==> src/rtl/ro_pair_compare.sv <==
// ro_pair_compare
//   Measurement stage of the RO-PUF. For each of RESP_BITS ring-oscillator
//   pairs it selects the pair (ro_sel), waits for a full gate-high window,
//   counts rising edges of both oscillators inside that window, compares the
//   two counts and stores one response bit. The finished word is offered to
//   the key-generation logic with a valid/ack handshake.
//
//   Handshake: resp_valid rises when the word is complete and stays high,
//   with resp stable, until resp_ack is seen high on a clock edge; resp_valid
//   drops on the following cycle. resp_ack while resp_valid is low has no
//   effect. start is a one-cycle request honoured only while idle.
//
// Ports
//   clk        in   system clock
//   reset      in   synchronous active-high reset
//   gate       in   measurement window from the clock divider (async level)
//   ro_a/ro_b  in   oscillators of the selected pair (async)
//   start      in   one-cycle pulse, begins a run (idle only)
//   ro_sel     out  index of the pair under measurement (external RO mux)
//   busy       out  high from accepted start until resp_valid
//   resp       out  response word, bit i = result of pair i
//   resp_valid out  response ready, held until resp_ack
//   resp_ack   in   consumer accepted resp
//   sat        out  sticky per run: an edge counter saturated
//   tie_mask   out  (only with ROPUF_TIE_MASK_EN) bit i = pair i tied or
//                   saturated, so the key logic can discard it
//
// Optional feature macro: ROPUF_TIE_MASK_EN

module ro_pair_compare #(
    parameter int CNT_W     = 16,
    parameter int RESP_BITS = 8,
    parameter int SEL_W     = 3
) (
    input  logic                 clk,
    input  logic                 reset,
    input  logic                 gate,
    input  logic                 ro_a,
    input  logic                 ro_b,
    input  logic                 start,
    output logic [SEL_W-1:0]     ro_sel,
    output logic                 busy,
    output logic [RESP_BITS-1:0] resp,
    output logic                 resp_valid,
    input  logic                 resp_ack,
    output logic                 sat
`ifdef ROPUF_TIE_MASK_EN
    ,
    output logic [RESP_BITS-1:0] tie_mask
`endif
);

    localparam logic [CNT_W-1:0] CNT_MAX  = '1;
    localparam logic [SEL_W-1:0] LAST_SEL = SEL_W'(RESP_BITS - 1);

    typedef enum logic [2:0] {
        S_IDLE  = 3'd0,
        S_ARM   = 3'd1,
        S_COUNT = 3'd2,
        S_CMP   = 3'd3,
        S_DONE  = 3'd4
    } state_t;

    state_t state_q;
    state_t state_d;

    // Two flops of synchronisation; the third flop is only the edge reference.
    logic [2:0] gate_sh;
    logic [2:0] a_sh;
    logic [2:0] b_sh;

    logic gate_rise;
    logic gate_fall;
    logic a_rise;
    logic b_rise;

    logic [CNT_W-1:0] cnt_a;
    logic [CNT_W-1:0] cnt_b;
    logic             last_pair;

    always_ff @(posedge clk) begin
        if (reset) begin
            gate_sh <= '0;
            a_sh    <= '0;
            b_sh    <= '0;
        end else begin
            gate_sh <= {gate_sh[1:0], gate};
            a_sh    <= {a_sh[1:0], ro_a};
            b_sh    <= {b_sh[1:0], ro_b};
        end
    end

    assign gate_rise = gate_sh[1] & ~gate_sh[2];
    assign gate_fall = ~gate_sh[1] & gate_sh[2];
    assign a_rise    = a_sh[1] & ~a_sh[2];
    assign b_rise    = b_sh[1] & ~b_sh[2];
    assign last_pair = (ro_sel == LAST_SEL);

    // State register
    always_ff @(posedge clk) begin
        if (reset) begin
            state_q <= S_IDLE;
        end else begin
            state_q <= state_d;
        end
    end

    // Next-state logic
    always_comb begin
        state_d = state_q;
        case (state_q)
            S_IDLE:  if (start)     state_d = S_ARM;
            // Only a detected rising edge opens a window, so a gate that is
            // already high when the run starts is skipped until it rises again.
            S_ARM:   if (gate_rise) state_d = S_COUNT;
            S_COUNT: if (gate_fall) state_d = S_CMP;
            S_CMP:   state_d = last_pair ? S_DONE : S_ARM;
            S_DONE:  if (resp_ack)  state_d = S_IDLE;
            default: state_d = S_IDLE;
        endcase
    end

    // Outputs decoded from the state register
    always_comb begin
        busy       = 1'b0;
        resp_valid = 1'b0;
        case (state_q)
            S_ARM, S_COUNT, S_CMP: busy       = 1'b1;
            S_DONE:                resp_valid = 1'b1;
            default: begin
                busy       = 1'b0;
                resp_valid = 1'b0;
            end
        endcase
    end

    // Datapath: pair select, edge counters, response assembly
    always_ff @(posedge clk) begin
        if (reset) begin
            ro_sel <= '0;
            resp   <= '0;
            sat    <= 1'b0;
            cnt_a  <= '0;
            cnt_b  <= '0;
`ifdef ROPUF_TIE_MASK_EN
            tie_mask <= '0;
`endif
        end else begin
            case (state_q)
                S_IDLE: begin
                    if (start) begin
                        ro_sel <= '0;
                        resp   <= '0;
                        sat    <= 1'b0;
`ifdef ROPUF_TIE_MASK_EN
                        tie_mask <= '0;
`endif
                    end
                end
                S_ARM: begin
                    if (gate_rise) begin
                        cnt_a <= '0;
                        cnt_b <= '0;
                    end
                end
                S_COUNT: begin
                    // Counters stop at all-ones; sat flags the moment one
                    // reaches it and stays set for the rest of the run.
                    if (a_rise && (cnt_a != CNT_MAX)) begin
                        cnt_a <= cnt_a + 1'b1;
                        if (cnt_a == CNT_MAX - 1'b1) sat <= 1'b1;
                    end
                    if (b_rise && (cnt_b != CNT_MAX)) begin
                        cnt_b <= cnt_b + 1'b1;
                        if (cnt_b == CNT_MAX - 1'b1) sat <= 1'b1;
                    end
                end
                S_CMP: begin
                    resp[ro_sel] <= (cnt_a > cnt_b);
`ifdef ROPUF_TIE_MASK_EN
                    // A saturated count no longer reflects frequency, so
                    // treat the pair as unreliable like an exact tie.
                    tie_mask[ro_sel] <= (cnt_a == cnt_b) || (cnt_a == CNT_MAX)
                                        || (cnt_b == CNT_MAX);
`endif
                    // Advancing here keeps the mux change inside gate-low
                    // time, giving the next pair time to settle.
                    if (!last_pair) ro_sel <= ro_sel + 1'b1;
                end
                default: begin
                end
            endcase
        end
    end

endmodule

==> config.mk <==
export PLATFORM = ihp-sg13g2
export DESIGN_NAME = ro_pair_compare
export DESIGN_NICKNAME = d
export VERILOG_FILES = /design/src/rtl/ro_pair_compare.sv
export SDC_FILE = /design/constraint.sdc
export NUM_CORES = 1
export LEC_CHECK = 0
export BUFFER_PORTS_ARGS = -buffer_cell sg13g2_buf_2
export CAP_MARGIN = 5
export CORE_AREA = 18 18 128 131
export CTS_CLUSTER_DIAMETER = 40
export DETAILED_ROUTE_END_ITERATION = 10
export DIE_AREA = 0 0 146 149
export PLACE_DENSITY = 0.71
export SETUP_SLACK_MARGIN = 0.1
export SYNTH_ARGS = -nofsm -noshare
export SYNTH_HDL_FRONTEND = slang
export SYNTH_SLANG_ARGS = --single-unit
==> constraint.sdc <==
create_clock -name clk -period 1.5 [get_ports clk]
set_clock_uncertainty 0.05 [all_clocks]
set_input_delay 0.075 -clock clk [delete_from_list [all_inputs] [get_ports clk]]
set_output_delay 0.075 -clock clk [all_outputs]
set_load 0.05 [all_outputs]
# Yosys cells after proc, flatten, opt, wreduce, memory -nomap -nowiden
# Index checks and enable logic that the tools add are counted.
[word_totals]
output_inout_bits = 14
regBits = 56
wordCells = 80
in_bits = 7
[op_classes]
addsub = 3
muxes = 27
bitwise_logic = 8
magnitude_cmp = 3
n_reduce_logical = 14
n_eq_ne = 16
[op_table]
columns = ["operator", "n"]
rows = [
  ["one-hot mux 16 bit (2 select lines)", 2],
  ["two-way mux 16 bit", 3],
  ["adder 16 x 1 -> 16 bit, second input constant", 2],
  ["== test 16 bit, second input constant", 2],
  ["!= test 16 bit, second input constant", 2],
  ["two-way mux 3 bit", 7],
  ["> comparator 16 bit", 1],
  ["one-hot mux 8 bit (2 select lines)", 1],
  ["one-hot mux 3 bit (5 select lines)", 1],
  ["!= test 2 bit, second input constant", 7],
  ["AND reduction 3 bit", 3],
  ["bitwise mux 8 bit", 1],
  ["two-way mux 1 bit", 8],
  ["two-way mux 8 bit", 1],
  ["== test 3 x 2 -> 1 bit, second input constant", 2],
  ["== test 3 bit, second input constant", 2],
  ["one-hot mux 3 bit (2 select lines)", 1],
  ["nonzero test 2 bit", 3],
  ["AND 1 bit", 4],
  ["less-than comparator 3 x 4 -> 1 bit, second input constant", 1],
  ["NOT 1 bit", 4],
  ["AND reduction 2 bit", 2],
  ["AND reduction 4 bit", 1],
  ["adder 3 x 1 -> 3 bit, second input constant", 1],
  ["7 further kinds", 9],
]

# Longest topological paths before layout
# Gate-level depths: netlist of the first run.
[logic_depth]
ltp_word = 7
ltp_mapped = 9
ltp_nobuf = 7

# Worst setup path after synthesis of the first run
# Ideal clock, no wire load.
[synth_timing]
path_kind = "reg2reg"
from = "register state_q[1]"
to = "register cnt_a[3]"
stages_incl_launch_ff = 10
slack_ps = 153
arrival_time_ps = 1159
path_buffers = 2
required_ps = 1312
path_cell_list = "dfrbpq_1 -> buf_16 -> inv_8 -> nand4_1 -> a221oi_1 -> and2_1 -> and2_1 -> buf_8 -> nand3_1 -> a221oi_1"
[synth_via]
elab_chain_cells = 3
[synth_lines]
columns = ["element", "line_no", "source"]
rows = [
  ["start, declared", "64", "state_t state_q;"],
  ["start signal, assigned", "104", "state_q <= state_d;"],
  ["== test 3 x 2 -> 1 bit / == test 3 x 1 -> 1 bit (equally long branches)", "149", "case (state_q)"],
  ["!= test 2 bit (no source line) / nonzero test 2 bit (equally long branches)", "n/a", ""],
  ["AND reduction 3 bit (no source line)", "n/a", ""],
  ["end signal, assigned", "170", "cnt_a <= cnt_a + 1'b1;"],
  ["end, declared", "77", "logic [CNT_W-1:0] cnt_a;"],
]
# Several ways; a longest one is shown, not always the timed one.
# A chain may end at the register's enable or synchronous reset.

# Worst setup path after layout of the first run
[layout_timing]
from = "register cnt_b[9]"
to = "register resp[6]"
[layout_via]
elab_chain_cells = 3
[layout_lines]
columns = ["element", "line_no", "source"]
rows = [
  ["start, declared", "78", "logic [CNT_W-1:0] cnt_b;"],
  ["start signal, assigned", "174", "cnt_b <= cnt_b + 1'b1;"],
  ["> comparator 16 bit", "179", "resp[ro_sel] <= (cnt_a > cnt_b);"],
  ["bitwise mux 8 bit", "179", ""],
  ["one-hot mux 8 bit (2 select lines)", "149", ""],
  ["end signal, assigned by index", "179", ""],
  ["end, declared", "43", "output logic [RESP_BITS-1:0] resp,"],
]
# Every way passes these cells.

==> reports/metrics.cfg, run 1 <==
[logic_synthesis]
muxShareOfSynthArea_pct = 0
synth_cells = 378
synth_compound_area_share_pct = 12.7
avgSynthCellArea_um2 = 15.6
ys_ff_latch = 56
synth_comb_area_leader = simple AND/OR/NAND/NOR gates
yosysWarnings = 1
synth_xor_area_share_pct = 4.44
yosys.area_share.simple_pct = 30.1
yosysUniqueCellTypes = 35
synth_seq_area_share_pct = 46.6
syn-cell-area_um2 = 5890

[sta]
finalMaxSlewViolations = 0
setup_violations = 0
setup_tns_ns = 0
rsz0062_at_grt = true
worst_slew_pin_slew_ns = 0.281
hold_viol = 0
maxSlewHeadroom_pct = 88.8
fmax_mhz = 693
drv_fanout = 0
fin_crit_ns = 1.44
fin_crit_sh_pct = 96.2

[grt]
grt_use_metal2_pct = 20.4
grt_max_degree = 9
grt_overflow = 0
metal4_usage_pct = 0.153
use_metal3_pct = 10.8
antenna_found_initial = 0
grt_pass1_wl_um = 18600
grt_usage_pct = 7.49
grt_pass1_vias = 3076
top_usage_layer = Metal2

[hold_path]
hold_path_class = in2reg

[floorplanning]
die_h_um = 149
start_util_pct = 49.1
die_width_um = 146
rows = 29
io_pins = 21
die_area_um2 = 21800
core-area_um2 = 12000
tapcell.inserted = 0

[placed_design]
io_buffers = 20
place.gp.congestion = 0.475
placed_area_um2 = 6580
hpwl_um = 8330

[setup_path]
crit_path_start_kind = flop
cp_max_fo = 8
worstPathRequired_ns = 1.56
rrSetupSlack_ns = 0.06
cp-end-kind = flop
crit_type = reg2reg
crit_arrival_ns = 1.50

[route]
firstDrtPassIters = 4
ant_nets = 0
drt_wl_total_um = 11600
viasPerCell = 5.83
drt_iter0_drc = 241
wire_per_inst_um = 21.8
drc = 0
via_count = 3086

[clocking]
cts-buffers-inserted = 9
clock-root-buffer = buf_4
numClockSinks = 56
clock_latency_ns = 0.24
path_clk_slew_ns = 0.05
cts_max_level = 3
clk_path_buf_depth = 2
cts_tree = built

[finish]
nFillCells = 677
drive_gt1_share_pct = 19.3
fin_nets = 538
antenna_cells = 0
area_growth_pct = 24.0
stdcell_area_um2 = 7300

[outcome]
outcome = complete, no violations

[job]
max_cap_viol_count = 0

[pwr]
p_leak_uw = 0.321
power_density_nw_per_um2 = 365
peakVddDrop_mv = 7.04

[path summary, 6_finish.rpt]
path / from / endpoint / depth (start not counted)
hold / removal: start / state_q[0] / 5
setup / recovery: cnt_b[9] / resp[6] / 7
hold reg to reg: a_sh[0] / a_sh[1] / 1
setup reg to reg: cnt_b[9] / resp[6] / 7
[flip-flops by register name, indices dropped and copies added (netlist names)]
register  flops
cnt_a        16
cnt_b        16
resp          8
a_sh          3
b_sh          3
gate_sh       3
ro_sel        3
state_q       3
sat           1
[cells in the final DEF (no fill, tap or decap), drive strengths merged]
cell type    count
buf            108
tiehi           56
dfrbpq          56
nor2            40
nor2b           33
a21oi           33
nand3           30
o21ai           27
nand2           23
inv             18
nand2b          16
xnor2           12
nand4           10
and2             8
nor3             8
a221oi           6
xor2             6
a22oi            6
nor4             6
and4             5
dlygate4sd3      5
and3             4
or3              4
or2              3
or4              3
a21o             3
[synth_stat cells]
cell | instances | area share [%]
and3_2 | 1 | 0.22
nor4_2 | 2 | 0.74
a21oi_2 | 2 | 0.49
and2_1 | 7 | 1.1
buf_1 | 11 | 1.4
nand4_1 | 10 | 1.8
buf_16 | 1 | 0.77
nand3_1 | 30 | 4.6
and3_1 | 3 | 0.65
or2_1 | 3 | 0.46
xnor2_1 | 12 | 3.0
dfrbpq_1 | 56 | 47
or4_1 | 3 | 0.74
inv_8 | 1 | 0.31
o21ai_1 | 27 | 4.2
a21o_2 | 1 | 0.25
a21o_1 | 2 | 0.43
nand2b_1 | 16 | 2.5
tiehi | 1 | 0.12
nor3_2 | 1 | 0.28
a21oi_1 | 31 | 4.8
nor3_1 | 7 | 1.1
a221oi_1 | 6 | 1.5
a22oi_1 | 6 | 1.1
and2_2 | 1 | 0.18
and4_1 | 5 | 1.2
nor2b_1 | 33 | 5.1
nor2_2 | 1 | 0.18
or3_1 | 4 | 0.86
inv_1 | 17 | 1.6
buf_8 | 5 | 2.0
nor4_1 | 4 | 0.74
nor2_1 | 39 | 4.8
xor2_1 | 6 | 1.5
nand2_1 | 23 | 2.8
[cell families after synthesis]
family	Yosys count
AND/OR/NAND/NOR	193
XOR/XNOR	18
AO/OA/AOI/OAI	75
other	1
flip-flops	56
buffers and inverters	35
[where the power goes]
| group | internal (uW) | switching (uW) | total, uW |
|---|---|---|---|
| sequential | 2030 | 3.56 | 2030 |
| combinational | 38.3 | 64.4 | 103 |
| clock | 222 | 313 | 535 |
[routing by layer]
layer / share of wire, % / routed length (um)
Metal5: 0.16 / 18
Metal3: 41 / 4770
Metal2: 54 / 6230
Metal4: 4.7 / 542
[timing repair]
| item | in CTS | in global routing |
|---|---|---|
| setup endpoints to repair | 25 | 40 |
| setup buffers | 13 | 18 |
| pin swaps | 12 | 35 |
| hold endpoints to repair | 6 | 0 |
| gates resized for setup | 22 | 36 |
| hold buffers | 5 | 0 |
[final cells by class]
type / count / area, um^2 / share of cell area [%]
Multi-Input combinational cell: 286 / 2930 / 40.2
Sequential cell: 56 / 2780 / 38.1
Timing Repair Buffer: 104 / 940 / 12.9
Tie cell: 56 / 406 / 5.57
Clock buffer: 9 / 131 / 1.79
Inverter: 18 / 111 / 1.52
[worst max-delay path, cell delays in order (launching register included)]
cell and delay, ns:
dfrbpq_2 0.21, nor2b_2 0.10, nor4_2 0.14, nand4_1 0.19
nor3_2 0.12, a221oi_1 0.11, or3_2 0.28, o21ai_1 0.11
[metrics by stage]
stage / hold WS [ns] / instances / worst slack [ns] / util, % / total power (uW)
floorplan: 0.115 / 433 / 0.153 / - / 2120
global placement: 0.179 / 484 / -0.00637 / 54.9 / 2140
detailed placement: 0.182 / 484 / -0.0476 / 54.9 / 2140
CTS: 0.0960 / 511 / 0.0957 / 58.1 / 2680
global route: 0.115 / 529 / -0.0274 / 60.8 / 2760
finish: 0.115 / 529 / 0.0577 / 60.8 / 2670
No activity file was read; power rests on OpenSTA's default activity.
==> run 2, diff against run 1 <==
- PLACE_DENSITY: 0.71 -> default
- PLACE_DENSITY_LB_ADDON: default -> 0.08
==> run 2 against run 1 <==
  * Global-route usage is 0.46 points lower
  * Critical path depth is 2 higher
  * Sequential share of layout area is 0.86 points higher
  * Wire length is 3.4% lower
  * Non-clock buffer count is 8 lower
  * Die area stayed put
  * Sequential power hardly changed
  * Fmax is 3.0% higher
  * Worst setup slack better by 0.041 ns
  * Highest routed layer is now Metal4
==> reports/metrics.cfg, run 2 (synthesis results as in run 1) <==
[sta]
fin_crit_ns = 1.40  ; -0.0414 ns
drv_fanout = 0  ; unchanged
maxSlewHeadroom_pct = 85.9  ; -2.9 points
rsz0062_at_grt = true
hold_viol = 0  ; unchanged
fin_crit_sh_pct = 93.4  ; -2.8 points
worst_slew_pin_slew_ns = 0.353  ; +0.0718 ns
setup_violations = 0  ; unchanged
finalMaxSlewViolations = 0  ; unchanged
setup_ws_ns = 0.0991  ; +0.0414 ns
setup_tns_ns = 0  ; unchanged
fmax_mhz = 714  ; +3.0%

[placed_design]
io_buffers = 20  ; unchanged
place.gp.congestion = 0.502  ; +5.8%
placed_area_um2 = 6570  ; -0.17%
hpwl_um = 8320  ; about the same
preCtsSetupSlack_ns = 0.0216  ; +0.0691 ns

[clocking]
cts_tree = built
numClockSinks = 56  ; unchanged
clock_latency_ns = 0.24  ; about the same
clk_path_buf_depth = 2  ; unchanged
cts-buffers-inserted = 9  ; unchanged
cts_max_level = 3  ; unchanged
path_clk_slew_ns = 0.06  ; about the same
clock-root-buffer = buf_4

[floorplanning]
die_area_um2 = 21800  ; unchanged
io_pins = 21  ; unchanged
die_h_um = 149  ; unchanged
tapcell.inserted = 0  ; unchanged
core-area_um2 = 12000  ; unchanged
start_util_pct = 49.1  ; unchanged
rows = 29  ; unchanged
die_width_um = 146  ; unchanged

[finish]
nFillCells = 645  ; -4.7%
area_growth_pct = 21.4
reg_top3 = cnt_a x16, cnt_b x16, resp x8
drive_gt1_share_pct = 17.7  ; -1.6 points
fin_nets = 530  ; -1.5%
final_cell_mix = 56 x tiehi, 56 x buf_1, 39 x nor2_1
antenna_cells = 0  ; unchanged
stdcell_area_um2 = 7140  ; -2.1%

[pwr]
power_frac_comb_pct = 4.0  ; about the same
power.share.clock_pct = 20.2  ; about the same
p_leak_uw = 0.336  ; +4.7%
pwr-share-seq_pct = 75.8  ; -0.3 points
peakVddDrop_mv = 4.88  ; -31%
p_int_uw = 2290  ; +0.12%
power.switching_uw = 387  ; +1.4%
p_sw_share_pct = 14.5  ; +0.16 points
power_density_nw_per_um2 = 374  ; +2.4%

[job]
max_cap_viol_count = 0  ; unchanged

[setup_path]
slowest_stage = dfrbpq_2
cp_num_buf_inv = 3  ; +3
cp-end-kind = flop
crit_type = reg2reg
worstPathRequired_ns = 1.56  ; about the same
crit_arrival_ns = 1.46  ; -0.04 ns
crit_path_max_incr_delay_ns = 0.22  ; -0.06 ns
crit_path_start_kind = flop
cp_max_fo = 5  ; -3
crit_chain = inv_8 > nand4_1 > buf_1 > a21oi_2 > nand3_1 > and2_2 > buf_1 > o21ai_1 > a21oi_2
crit_family = simple AND/OR/NAND/NOR gates

[outcome]
outcome = complete, no violations

[route]
drt_wl_total_um = 11200  ; -3.4%
firstDrtPassIters = 4  ; unchanged
viasPerCell = 5.74  ; -1.7%
wire_per_inst_um = 21.4  ; -1.9%
drc = 0  ; unchanged
drt_iter0_drc = 165  ; -32%
via_count = 2988  ; -3.2%
ant_nets = 0  ; unchanged

[grt]
grt_pass1_vias = 2841  ; -7.6%
grt_max_degree = 9  ; unchanged
grt_usage_pct = 7.03  ; -0.46 points
grt_pass1_wl_um = 17400  ; -6.8%
antenna_found_initial = 0  ; unchanged
grt_overflow = 0  ; unchanged

[hold_path]
hold_path_class = in2reg

## run 2: cell count changes in the layout (fill, tap and decap cells not counted), moves of 3 or more
cell,before,now
buf_1,62,56
buf_8,5,2
a21oi_1,20,27
buf_4,9,12
nor3_2,5,2
a21oi_2,13,6
nor3_1,3,6
## run 2: through the flow
stage | power (uW) | util [%] | cells | hold slack, ns
after floorplan | 2120 | - | 433 | 0.115
after global placement | 2150 | 54.8 | 479 | 0.178
after detailed placement | 2150 | 54.8 | 479 | 0.180
after CTS | 2680 | 56.7 | 494 | 0.0932
after global routing | 2750 | 59.5 | 521 | 0.131
final | 2670 | 59.5 | 521 | 0.109
## run 2: final cells by class
type                       count  area [um^2]  share of cell area [%]
timing repair buffer          96          851                    11.9
tie                           56          406                    5.69
multi-input combinational    286         2860                    40.1
inverter                      18          111                    1.55
sequential                    56         2780                    38.9
clock buffer                   9          131                    1.83
## run 2: worst register-to-register path, stage by stage (launching register included)
cell	delay (ns)
dfrbpq_2	0.22
inv_8	0.03
nand4_1	0.12
buf_1	0.11
a21oi_2	0.14
nand3_1	0.16
and2_2	0.15
buf_1	0.08
o21ai_1	0.13
a21oi_2	0.08
## run 2: metal layers
metal   track usage [%]  vias to the layer above  routed length, um
Metal5                0                        -                  0
Metal4                0                        0                295
Metal3             11.0                       50               4820
Metal2             18.2                     1350               6050
Metal1                -                     1588                  -
## run 2: path summary, 6_finish.rpt
kind	end	cells after the start	slack (ns)	start
hold reg to reg	b_sh[1]	1	0.22	b_sh[0]
hold / removal	state_q[0]	5	0.11	start
setup / recovery	cnt_b[5]	9	0.1	state_q[1]
setup reg to reg	cnt_b[5]	9	0.1	state_q[1]
## run 2: power groups by stage
stage	clock, uW	sequential, uW	combinational (uW)
after floorplan	0	2060	64.0
after global placement	0	2060	91.6
after detailed placement	0	2060	91.5
after CTS	558	2020	99.5
after global routing	612	2020	117
final	540	2030	106
## run 2: repair_timing
action,CTS,global route
pin swaps,4,29
gates resized for setup,6,38
setup endpoints to repair,19,39
hold buffers,5,0
endpoints found under the hold margin,7,0
setup buffers,1,27
